$ cat config.mk
export PLATFORM = asap7
export DESIGN_NAME = fetch_pc_gen
export DESIGN_NICKNAME = d
export VERILOG_FILES = /design/src/rtl/frontend_pkg.sv /design/src/rtl/fetch_pc_gen.sv
export SDC_FILE = /design/constraint.sdc
export NUM_CORES = 1
export LEC_CHECK = 0
export BUFFER_PORTS_ARGS = -buffer_cell BUFx3_ASAP7_75t_R
export CAP_MARGIN = 10
export CORE_ASPECT_RATIO = 1.5
export CORE_MARGIN = 1
export CORE_UTILIZATION = 52
export CORNER = TC
export CTS_CLUSTER_SIZE = 8
export DETAILED_ROUTE_END_ITERATION = 10
export PLACE_DENSITY_LB_ADDON = 0.15
export SLEW_MARGIN = 5
export SYNTH_ARGS = -nofsm -noshare
export SYNTH_HDL_FRONTEND = slang
export SYNTH_SLANG_ARGS = --single-unit
$ cat constraint.sdc
# times in ps, capacitances in fF
create_clock -name clk -period 440 [get_ports clk]
set_input_delay 22 -clock clk [delete_from_list [all_inputs] [get_ports clk]]
set_output_delay 22 -clock clk [all_outputs]
set_load 2 [all_outputs]
$ cat src/rtl/frontend_pkg.sv
// frontend_pkg: shared front-end types, default widths and the PC-to-BTB-key helper
package frontend_pkg;
   localparam int XLEN_DEFAULT = 32;
   localparam int BTB_KEY_WIDTH_DEFAULT = 30;
   typedef struct packed {
      logic                             valid;
      logic [BTB_KEY_WIDTH_DEFAULT-1:0] key;
      logic [XLEN_DEFAULT-1:0]          value;
   } btb_update_t;
   typedef enum logic {S_INIT, S_RUN} fetch_pc_state_t;
   function automatic logic [BTB_KEY_WIDTH_DEFAULT-1:0] pc_to_btb_key(input logic [XLEN_DEFAULT-1:0] pc);
      return pc[BTB_KEY_WIDTH_DEFAULT+1:2];
   endfunction
endpackage

$ cat src/rtl/fetch_pc_gen.sv
// fetch_pc_gen: fetch PC register, BTB-predicted next-PC selection and registered BTB update writes
//   req_*        fetch request handshake toward the fetch unit (req_pc, prediction)
//   redirect_*   execute redirect, always wins over the handshake
//   resolve_*    branch resolution, turned into a 1-cycle-late BTB write
//   btb_*        combinational lookup key/result and registered update to the parent's store
//   perf_*       wrapping counters of accepted requests and accepted predicted-taken requests
module fetch_pc_gen
   import frontend_pkg::*;
#(
   parameter int              XLEN          = XLEN_DEFAULT,
   parameter logic [XLEN-1:0] RESET_VECTOR  = '0,
   parameter int              BTB_KEY_WIDTH = BTB_KEY_WIDTH_DEFAULT,
   parameter int              CNT_WIDTH     = 32
) (
   input  logic                     clk,
   input  logic                     reset,
   output logic                     req_valid,
   input  logic                     req_ready,
   output logic [XLEN-1:0]          req_pc,
   output logic                     req_pred_taken,
   output logic [XLEN-1:0]          req_pred_next,
   input  logic                     redirect_valid,
   input  logic [XLEN-1:0]          redirect_pc,
   input  logic                     resolve_valid,
   input  logic [XLEN-1:0]          resolve_pc,
   input  logic                     resolve_taken,
   input  logic [XLEN-1:0]          resolve_target,
   output logic [BTB_KEY_WIDTH-1:0] btb_key,
   input  logic                     btb_hit,
   input  logic [XLEN-1:0]          btb_value,
   output logic                     btb_update_valid,
   output logic [BTB_KEY_WIDTH-1:0] btb_update_key,
   output logic [XLEN-1:0]          btb_update_value,
   output logic [CNT_WIDTH-1:0]     perf_fetch_cnt,
   output logic [CNT_WIDTH-1:0]     perf_pred_taken_cnt
);
   if (RESET_VECTOR[1:0] != 2'b00) begin : g_bad_reset_vector
      $fatal(1, "fetch_pc_gen: RESET_VECTOR must be 4-byte aligned");
   end
   if (BTB_KEY_WIDTH > XLEN - 2) begin : g_bad_key_width
      $fatal(1, "fetch_pc_gen: BTB_KEY_WIDTH must not exceed XLEN-2");
   end
   fetch_pc_state_t state_q;
   logic [XLEN-1:0] pc_q, pc_d;
   logic            hs;
   logic            upd;
   logic            unused_bits;
   assign btb_key        = pc_q[BTB_KEY_WIDTH+1:2];
   assign req_pc         = pc_q;
   assign req_pred_taken = btb_hit;
   assign req_pred_next  = btb_hit ? {btb_value[XLEN-1:2], 2'b00} : pc_q + XLEN'(4);
   assign req_valid      = (state_q == S_RUN) && !redirect_valid;
   assign hs             = req_valid && req_ready;
   assign upd            = resolve_valid && resolve_taken;
   assign pc_d           = redirect_valid ? {redirect_pc[XLEN-1:2], 2'b00} : hs ? req_pred_next : pc_q;
   // Low bits are forced to zero on every stored PC; the resolve PC only contributes its key slice.
   assign unused_bits    = ^{redirect_pc[1:0], btb_value[1:0], resolve_pc, resolve_target[1:0]};
   always_ff @(posedge clk) begin
      if (reset) begin
         state_q             <= S_INIT;
         pc_q                <= RESET_VECTOR;
         btb_update_valid    <= 1'b0;
         btb_update_key      <= '0;
         btb_update_value    <= '0;
         perf_fetch_cnt      <= '0;
         perf_pred_taken_cnt <= '0;
      end else begin
         state_q          <= S_RUN;
         pc_q             <= pc_d;
         btb_update_valid <= upd;
         if (upd) begin
            btb_update_key   <= resolve_pc[BTB_KEY_WIDTH+1:2];
            btb_update_value <= {resolve_target[XLEN-1:2], 2'b00};
         end
         if (hs) begin
            perf_fetch_cnt <= perf_fetch_cnt + CNT_WIDTH'(1);
            if (btb_hit) perf_pred_taken_cnt <= perf_pred_taken_cnt + CNT_WIDTH'(1);
         end
      end
   end
endmodule

Word-level counts from Yosys, hierarchy flattened

Index checks and enable logic that the tools add are counted.
W data, S select, Z words.

Flip-flop bits (word level): 158
Input port bits: 135
Output and inout bits: 223
Logic and storage cells: 22

Add/subtract/negate cells: 3
Multiplexer cells: 4
Reduce and logical (&&, ||, !) cells: 7

Operators by type and width:

| operator                | count |
|---|---|
| $mux W32                | 3 |
| $add A32 B1 Y32 const B | 2 |
| $add A32 B3 Y32 const B | 1 |
| $logic_and A1 B1 Y1     | 3 |
| $reduce_and A2 Y1       | 1 |
| $reduce_bool A2 Y1      | 1 |
| $reduce_or A2 Y1        | 1 |
| $logic_not A1 Y1        | 1 |
| $mux W1                 | 1 |

Logic depth before layout (Yosys ltp)

Gate-level depths: netlist of the first run.

Word-level depth: 5
Depth in mapped cells: 9
Depth with buffers taken out: 6

Worst setup path after synthesis of the first run

Ideal clock, no wire load.

Kind: flip-flop to flip-flop
Start: register perf_fetch_cnt[7]
End: register perf_fetch_cnt[30]
Setup time: 21.5 ps
Arrival: 312.7 ps
Data required time: 418.5 ps
Path slack: 105.8 ps
Stages on the path, launching flop included: 9
Buffers on the path: 3
Period minus slack after synthesis: 334.2 ps
Path through: DFFHQNx1 > OR5x1 > OR5x1 > BUFx6f > OR4x1 > BUFx6f > BUFx12f > OR3x1 > AOI21x1

Word-level cells in the longest chain between the ends: 1

Ends and longest elaborated chain:

| what                     | line               | RTL |
|---|---|---|
| start: declaration       | fetch_pc_gen.sv:34 | `output logic [CNT_WIDTH-1:0] perf_fetch_cnt,` |
| start signal: assignment | fetch_pc_gen.sv:76 | `perf_fetch_cnt <= perf_fetch_cnt + CNT_WIDTH'(1);` |
| $add A32 B1 Y32          | fetch_pc_gen.sv:76 |  |

Every way passes these cells.
A chain may end at the register's enable or synchronous reset.

Worst setup path after layout of the first run

Start: register pc_q[18], in the netlist req_pc[18]
End: output req_pred_next[28]

Word-level cells in the longest chain between the ends: 2

Ends and longest elaborated chain:

| what                     | line               | RTL |
|---|---|---|
| start: declaration       | fetch_pc_gen.sv:44 | `logic [XLEN-1:0] pc_q, pc_d;` |
| start signal: assignment | fetch_pc_gen.sv:69 | `pc_q <= pc_d;` |
| $add A32 B3 Y32          | fetch_pc_gen.sv:51 | `assign req_pred_next = btb_hit ? {btb_value[XLEN-1:2], 2'b00} : pc_q + XLEN'(4);` |
| $mux W32                 | fetch_pc_gen.sv:51 |  |
| end: declaration         | fetch_pc_gen.sv:21 | `output logic [XLEN-1:0] req_pred_next,` |

Every way passes these cells.

==> metrics.txt, run 1 <==
Vias/cell=6.87; status=completed; DRT iter0 DRCs=221; share of cells above drive strength 1=between 50% and 60%; Worst-Skew Late Latency=87 ps; port bufs=approximately 350; GR M4 Demand/Resource=under 10%; GR Layer Usage M3=28.8%; crit path from=req_pc[18]; Critical Path AT=just over 400 ps; largest net degree at the start of global routing=86; first-pass GRT wire length=around 5.5 mm; RSZ-0062 raised after global routing=false; Hold Fails Final Rpt=0; mapped cell area=between 100 and 150 sq um; clock root cell=BUFx4; # diodes=0; ranking of synthesized cells by area=DFFHQNx1 37%, OA211x2 6.7%, INVx1 5.9%, BUFx2 5.6%, NAND2x1 5.3%; final worst-path cycle share=97.2%; LEAKAGE=178 nW; synth unique cells=38; fraction of registers with async set/reset=0%; worst-margin pin slew=180 ps; crit-path max FO=6; Max-cap violations=0; max incr delay on CP=~74 ps; Core ar.=between 200 and 250 sq um; TritonCTS clock tree=built; final-report max-slew violation count=0; worst vdd ir=around 2700 uV; CP Capture Type=output port; filler cell count=roughly 1100; Area Overhead vs Synth=42.8%; CP Launch Type=register; GR Util M2=between 20 and 30%; H-tree levels=4; register area share after synthesis=a little over a third; power density over the cells=between 6000 and 7000 nW/um^2; cell accounting for the most synthesized area=DFFHQNx1; Avg WL per Cell=2.05 um; WL final=3.53 mm; die height=between 20 and 25 um; delay-heaviest family, CP=simple AND/OR/NAND/NOR gates; gr busiest metal=M3; critical path type=register to output port; Tot GR Track Use=a little over an eighth; fmax=2340 MHz; Tmin final=approximately 430 ps; CTS sink cnt=158; setup TNS=0 ps; R2R Path Start=perf_fetch_cnt[5]; Min-Delay Path Class=input port to register; CP max-delay cell=OR5x2; relative slew slack=between 40% and 50%; HPWL after detailed placement=about 2.3 mm; Yosys warnings=1; Required @ worst endpoint=between 400 and 500 ps; CP Cell Sequence=OR4x1 -> OR5x2 -> OR3x1 -> AND3x1 -> AO21x1 -> BUFx3; final setup fails=0; DRC Markers=0; fin nets=1710; Avg Cell Area, Syn=approximately 0.12 sq um; post-synthesis cell count=between 1000 and 1500; Buf+Inv Stages, Crit Path=1; Final Skew=6.61 ps; via count=approximately 12000; commonest non-fill, non-tap cell in the layout=BUFx3; hold_sp=req_ready; die area=a little over 300 sq um; prevailing post-synth register cell=DFFHQNx1; vias in the first global route=approximately 11000; final RePlAce weighted congestion=roughly 0.58; DRT Pass-1 Iters=4; post-route ant nets=0; Synth Register Bits=~160; CTS Buffer Depth=2; most frequent cells in the layout=360 x BUFx3, 264 x BUFx2, 169 x INVx1; clock slew at reported path FFs=~17 ps; Ports=358; total gr overflow=0; cts bufs inserted=17; Initial Util=between 50% and 60%; post-synth top area share=between 30% and 40%; Layout Utilization=around three quarters; Die X=between 10 and 15 um; row count=70
## routing by layer
| metal | vias to the layer above | wire length, um |
|---|---|---|
| M7 | - | 0 |
| M5 | 2 | 176 |
| M4 | 185 | 490 |
| M1 | 4590 | - |
| M6 | 2 | 0 |
| M2 | 6211 | 1110 |
| M3 | 876 | 1750 |
## registers in the layout, indices dropped and copies added, names as in the netlist
register             count
btb_update_value        30
btb_update_key          30
btb_update_valid         1
req_pc                  32
state_q                  1
perf_fetch_cnt          32
perf_pred_taken_cnt     32
## path summary, 6_finish.rpt
kind,end,slack [ps],depth (start not counted)
hold / removal,req_pc[25],5,3
hold reg to reg,req_pc[1],62,1
setup / recovery,req_pred_next[28],12,6
setup reg to reg,perf_fetch_cnt[23],59,5
## per-stage QoR
| stage | power [mW] | std cells | hold slack (ps) | setup slack, ps | instance area [sq um] |
|---|---|---|---|---|---|
| floorplan | 0.581 | 1034 | 28.2 | 106 | 126 |
| global placement | 0.651 | 1431 | 45.5 | 62.3 | 154 |
| detailed placement | 0.652 | 1431 | 45.8 | 57.6 | 154 |
| CTS | 1.15 | 1725 | 0.149 | 7.32 | 180 |
| global route | 1.18 | 1727 | 2.24 | 0.657 | 180 |
| finish | 1.16 | 1727 | 5.36 | 12.4 | 180 |
## tightest hold or removal path, cell delays in order
cell	delay, ps
BUFx3	23
AND3x1	31
AO22x2	26
## synthesized netlist by cell type (7+ instances only)
| library cell | n |
|---|---|
| AND2x2 | 36 |
| AND3x1 | 36 |
| AO32x1 | 15 |
| OR2x2 | 22 |
| OA21x2 | 25 |
| XNOR2x2 | 21 |
| OA211x2 | 72 |
| AO21x1 | 38 |
| OAI21x1 | 32 |
| DFFHQNx1 | 158 |
| AO22x1 | 18 |
| OR3x1 | 54 |
| OR4x1 | 36 |
| NAND2x1 | 76 |
| AO31x2 | 8 |
| AOI21x1 | 12 |
| BUFx2 | 96 |
| AOI211x1 | 7 |
| INVx1 | 170 |
| NOR2x1 | 27 |
| OR5x1 | 23 |
## layout make-up
| class | instances | area [sq um] | share of cell area, % |
|---|---|---|---|
| timing repair buffer | 626 | 51.2 | 28.5 |
| sequential | 158 | 46.1 | 25.6 |
| multi-input combinational | 598 | 64.4 | 35.8 |
| clock inverter | 2 | 0.204 | 0.113 |
| inverter | 172 | 7.58 | 4.21 |
| tie | 2 | 0.0875 | 0.0486 |
| tap | 140 | 4.08 | 2.27 |
| clock buffer | 29 | 6.31 | 3.51 |
## logic make-up after synthesis
logic type             after synthesis  share of synthesized area [%]
AND/OR/NAND/NOR                    326                           24.0
XOR/XNOR                            23                           2.94
flip-flops                         158                           36.6
AO/OA/AOI/OAI                      249                           24.1
other                                1                         0.0347
buffers and inverters              276                           12.3
## where the power goes
| group | leakage, nW | switching, mW | internal, mW |
|---|---|---|---|
| sequential | 35.2 | 0.0156 | 0.446 |
| combinational | 133 | 0.0952 | 0.129 |
| clock | 9.79 | 0.167 | 0.302 |
## timing repair
item	CTS	global route
pin swaps	1	0
setup buffers	2	1
hold endpoints to repair	104	1
gates resized for setup	1	2
hold buffers	261	1
setup endpoints to repair	9	5
Power figures use the tool's default switching activity.
==> run 2, diff against run 1 <==
--- a/config.mk
+++ b/config.mk
@@ -14,6 +14,7 @@
 export CTS_CLUSTER_SIZE = 8
 export DETAILED_ROUTE_END_ITERATION = 10
 export PLACE_DENSITY_LB_ADDON = 0.15
+export RECOVER_POWER = 25
 export SLEW_MARGIN = 5
 export SYNTH_ARGS = -nofsm -noshare
 export SYNTH_HDL_FRONTEND = slang
==> run 2 against run 1 <==
The run now ends with max-slew violations unresolved. Wire length is essentially flat. Clock power is essentially flat. Global-route usage is the same. Worst hold slack is essentially flat. Register-to-register slack about the same. Core utilization shrank 0.62 points. Cell area down 0.83%. Largest cell class unchanged.
==> metrics.txt, run 2 (synthesis results as in run 1) <==
power density over the cells=6450 nW/um^2; routed wl M3=1.75 mm; setup TNS=0 ps; Buf+Inv Stages, Crit Path=1; setup ws final=12.1 ps; crit path to=req_pred_next[28]; first-pass GRT wire length=5.49 mm; Tot GR Track Use=a little over an eighth; fin nets=1710; Core ar.=239 sq um; crit path from=req_pc[19]; worst vdd ir=2680 uV; multi-input logic area=~64 sq um; RSZ-0062 raised after global routing=false; M2 WL=1.12 mm; WL final=about 3.5 mm; DRC Markers=0; Avg WL per Cell=~2.0 um; port bufs=347; total gr overflow=0; worst-margin pin slew=387 ps; fmax=around 2300 MHz; Final Skew=between 5 and 6 ps; R2R Path Start=perf_fetch_cnt[7]; LEAKAGE=between 150 and 200 nW; Tmin final=428 ps; CP Launch Type=register; max incr delay on CP=roughly 74 ps; most frequent cells in the layout=350 x BUFx2, 276 x BUFx3, 172 x INVx1; final worst-path cycle share=about 97%; R2R Path End=perf_fetch_cnt[23]; CP Cell Sequence=OR4x1 -> OR5x2 -> OR3x1 -> AND3x1 -> AO21x1 -> BUFx3; CTS Buffer Depth=2; crit-path max FO=6; WP depth=6; DRT iter0 DRCs=around 220; Ports=358; CP max-delay cell=OR5x2; H-tree levels=4; share of cells above drive strength 1=53.7%; final RePlAce weighted congestion=about 0.58; Initial Util=52.8%; TritonCTS clock tree=built; Vias/cell=~6.8; cts bufs inserted=17; CTS sink cnt=158; Critical Path AT=between 400 and 500 ps; final setup fails=0; violated checks=max-slew violations; register area=about 46 sq um; Max-cap violations=0; largest net degree at the start of global routing=86; die area=about 310 sq um; post-route ant nets=0; relative slew slack=-20.8%; Layout Utilization=about three quarters; Die X=around 15 um; DRT Pass-1 Iters=4; clock slew at reported path FFs=between 15 and 20 ps; die height=approximately 21 um; CP Capture Type=output port; delay-heaviest family, CP=simple AND/OR/NAND/NOR gates; # diodes=0; Place WS=between 50 and 60 ps; hold_sp=req_ready; routed wl M4=approximately 490 um; vias in the first global route=between 10000 and 15000; Hold Fails Final Rpt=0; commonest non-fill, non-tap cell in the layout=BUFx2; clock root cell=BUFx4; Register-to-Register Path Depth=5; critical path type=register to output port; via count=11800; final-report max-slew violation count=85; HPWL after detailed placement=approximately 2.3 mm; setup slack, reg-to-reg=around 58 ps; status=finished with violations; Worst-Skew Late Latency=about 86 ps; Required @ worst endpoint=around 420 ps; row count=70; Min-Delay Path Class=input port to register; filler cell count=about 1200; Area Overhead vs Synth=41.6%
==> run 2: cell count changes in the layout (fill, tap and decap cells not counted) <==
cell | before | now
BUFx10 | 21 | 20
BUFx3 | 360 | 276
INVx1 | 169 | 172
INVx2 | 2 | 0
BUFx6f | 3 | 2
INVx3 | 1 | 0
BUFx2 | 264 | 350
==> run 2: metal layers <==
metal	vias up	share of wire, %	GRT usage, %
M6	2	0	0
M2	6168	32	27.1
M3	873	50	28.8
M5	2	4.9	4.77
M7	-	0	0
M4	182	14	6.14
M1	4590	-	-
==> run 2: layout make-up <==
class | instances | area share (%)
Clock inverter | 2 | 0.114
Tie cell | 2 | 0.0490
Clock buffer | 29 | 3.54
Multi-Input combinational cell | 598 | 36.1
Sequential cell | 158 | 25.8
Inverter | 172 | 4.21
Timing Repair Buffer | 626 | 27.9
Tap cell | 140 | 2.29
==> run 2: what timing repair did <==
item                                   in CTS  in global routing
gates resized for setup                     1                  2
setup buffers                               2                  1
hold buffers                              261                  1
setup endpoints to repair                   9                  5
endpoints found under the hold margin     104                  1
cloned                                      0                  0
pin swaps                                   1                  0
==> run 2: through the flow <==
| stage | instances | area (sq um) | hold slack (ps) | power, mW |
|---|---|---|---|---|
| after global routing | 1727 | 179 | 2.32 | 1.18 |
| after floorplan | 1034 | 126 | 28.2 | 0.581 |
| final | 1727 | 179 | 5.32 | 1.15 |
| after CTS | 1725 | 180 | 0.149 | 1.15 |
| after detailed placement | 1431 | 154 | 45.8 | 0.652 |
| after global placement | 1431 | 154 | 45.5 | 0.651 |
==> run 2: how the worst min path moves through the flow <==
stage / endpoint / slack (ps) / depth (start not counted)
finish: req_pc[25] / 5 / 3
global route: req_pc[21] / 2 / 4
CTS: btb_update_value[10] / 0.1 / 4
detailed placement: req_pc[27] / 46 / 3
global placement: req_pc[26] / 46 / 3
floorplan: req_pc[24] / 28 / 2
==> run 2: power breakdown <==
group          internal, mW  leakage (nW)  switching (mW)
clock network         0.302          9.79           0.166
registers             0.446          35.2          0.0155
logic                 0.126           128          0.0946
==> run 2: worst register-to-register path: stages (launching register included) <==
cell and delay, ps:
DFFHQNx1 64, OR5x1 60, OR5x1 74, OR4x1 100
XNOR2x2 50, AND2x2 20
==> run 3, diff against run 2 <==
--- a/config.mk
+++ b/config.mk
@@ -5,14 +5,14 @@
 export SDC_FILE = /design/constraint.sdc
 export NUM_CORES = 1
 export LEC_CHECK = 0
-export BUFFER_PORTS_ARGS = -buffer_cell BUFx3_ASAP7_75t_R
 export CAP_MARGIN = 10
 export CORE_ASPECT_RATIO = 1.5
 export CORE_MARGIN = 1
-export CORE_UTILIZATION = 52
+export CORE_UTILIZATION = 55
 export CORNER = TC
 export CTS_CLUSTER_SIZE = 8
 export DETAILED_ROUTE_END_ITERATION = 10
+export DONT_BUFFER_PORTS = 1
 export PLACE_DENSITY_LB_ADDON = 0.15
 export RECOVER_POWER = 25
 export SLEW_MARGIN = 5
==> run 3 against run 2 <==
The flow finishes with violations (max-capacitance violations, max-slew violations). Global-route usage shrank 1.4 points. Setup slack gained 5.5 ps. Sequential cell count is the same. Combinational power shrank 23%. Non-clock buffer count shrank 274. Cell count shrank 16%. Clock power shrank 11%. Total power shrank 8.9%. Maximum frequency grew 1.3%. Worst hold slack lost 1.0 ps. Critical path depth grew 5. Wire length shrank 4.9%.
==> metrics.txt, run 3 (synthesis results as in run 1) <==
worst-margin pin slew=620 ps; delay-heaviest family, CP=buffers and inverters; CP Launch Type=register; CP max-delay cell=AND2x2; fin nets=~1400; routed wl M3=about 1.7 mm; Tmin final=around 420 ps; WL final=about 3.4 mm; status=finished with violations; # diodes=0; routed wl M4=~440 um; Worst path most repeated cell=BUFx2; Area after DPL=about 120 sq um; power density over the cells=between 6000 and 7000 nW/um^2; die area=295 sq um; clock slew at reported path FFs=17 ps; Die X=14.4 um; final non-filler cell area=approximately 150 sq um; Ports=358; Core ar.=226 sq um; Worst-Skew Late Latency=~85 ps; CP Cell Sequence=OR2x2 -> INVx1 -> AND2x2 -> NOR2x1 -> BUFx3 -> AOI22x1 -> BUFx2 -> AOI21x1 -> BUFx2 -> BUFx2 -> BUFx2; commonest non-fill, non-tap cell in the layout=BUFx2; Avg WL per Cell=approximately 2.3 um; Hold Fails Final Rpt=0; final-report max-slew violation count=approximately 220; total gr overflow=0; Min-Delay Path Class=input port to register; M2 WL=between 1 and 1.5 mm; CP Capture Type=register; Vias/cell=roughly 7.3; row count=68; H-tree levels=4; TritonCTS clock tree=built; Initial Util=55.8%; DRC Markers=0; final worst-path cycle share=96.0%; worst vdd ir=3190 uV; first-pass GRT wire length=about 4.7 mm; die height=between 20 and 25 um; RSZ-0062 raised after global routing=false; clock root cell=BUFx4; Final Skew=approximately 6.2 ps; post-route ant nets=0; Critical Path AT=~500 ps; CTS sink cnt=approximately 160; CTS Buffer Depth=2; Max-cap violations=2; Area Overhead vs Synth=22.0%; setup TNS=0 ps; Tot GR Track Use=roughly 12%; port bufs=0; LEAKAGE=134 nW; DRT iter0 DRCs=between 200 and 300; final setup fails=0; max incr delay on CP=about 69 ps; largest net degree at the start of global routing=roughly 120; HPWL after detailed placement=around 2.1 mm; via count=roughly 11000; critical path type=register to register; vias in the first global route=just over 9000; most frequent cells in the layout=340 x BUFx2, 172 x INVx1, 157 x DFFHQNx1; Required @ worst endpoint=around 520 ps; violated checks=max-capacitance violations, max-slew violations; DRT Pass-1 Iters=4; final RePlAce weighted congestion=0.588; crit-path max FO=27; relative slew slack=-93.7%; fmax=2370 MHz; share of cells above drive strength 1=between 40% and 50%; cts bufs inserted=17; Buf+Inv Stages, Crit Path=6
==> run 3: path summary, 6_finish.rpt <==
kind / from / slack (ps) / depth (start not counted) / end
worst max-delay path: state_q / 18 / 11 / req_pc[13]
worst min-delay path: reset / 4 / 2 / perf_fetch_cnt[17]
worst min register to register: req_pc[0] / 61 / 1 / req_pc[0]
worst max register to register: state_q / 18 / 11 / req_pc[13]
==> run 3: layout make-up <==
cell class | instances | area [sq um]
Fill cell | 1054 | 72.3
Tap cell | 136 | 3.97
Sequential cell | 158 | 46.1
Clock buffer | 23 | 4.88
Tie cell | 2 | 0.0875
Multi-Input combinational cell | 598 | 64.4
Inverter | 172 | 7.52
Clock inverter | 9 | 1.01
Timing Repair Buffer | 352 | 25.8
==> run 3: metal layers <==
layer	GRT usage (%)	part of all wire (%)
M4	5.79	13
M3	25.2	50
M7	0	0
M6	0	0
M5	4.07	4.8
M2	25.0	32
==> run 3: report_power, final <==
part | leakage (nW) | total [mW] | switching [mW] | internal [mW]
logic | 90.4 | 0.171 | 0.0820 | 0.0888
clock network | 8.27 | 0.416 | 0.175 | 0.241
registers | 35.2 | 0.462 | 0.0162 | 0.445
==> run 3: timing repair <==
item	4_1_cts	5_1_grt
pin swaps	0	1
hold buffers	224	114
setup endpoints to repair	5	2
setup buffers	0	5
gates resized for setup	1	1
endpoints found under the hold margin	112	66
==> run 3: stage by stage <==
step / std cells / hold WS, ps / worst slack, ps / utilization, % / power [mW]
after floorplan: 1034 / 28.2 / 106 / - / 0.581
after global placement: 1075 / 24.2 / 81.1 / 54.4 / 0.578
after detailed placement: 1075 / 25.4 / 79.7 / 54.4 / 0.578
after CTS: 1331 / -20.2 / 7.57 / 64.2 / 1.03
after global routing: 1450 / 0.185 / 7.30 / 68.0 / 1.07
final: 1450 / 4.27 / 17.6 / 68.0 / 1.05
==> run 3: worst reg2reg max path, stage delays in order (launching register included) <==
cell	delay (ps)
DFFHQNx1	48
OR2x2	36
INVx1	57
AND2x2	72
NOR2x1	28
BUFx3	42
AOI22x1	37
BUFx2	25
AOI21x1	10
BUFx2	26
BUFx2	17
BUFx2	17
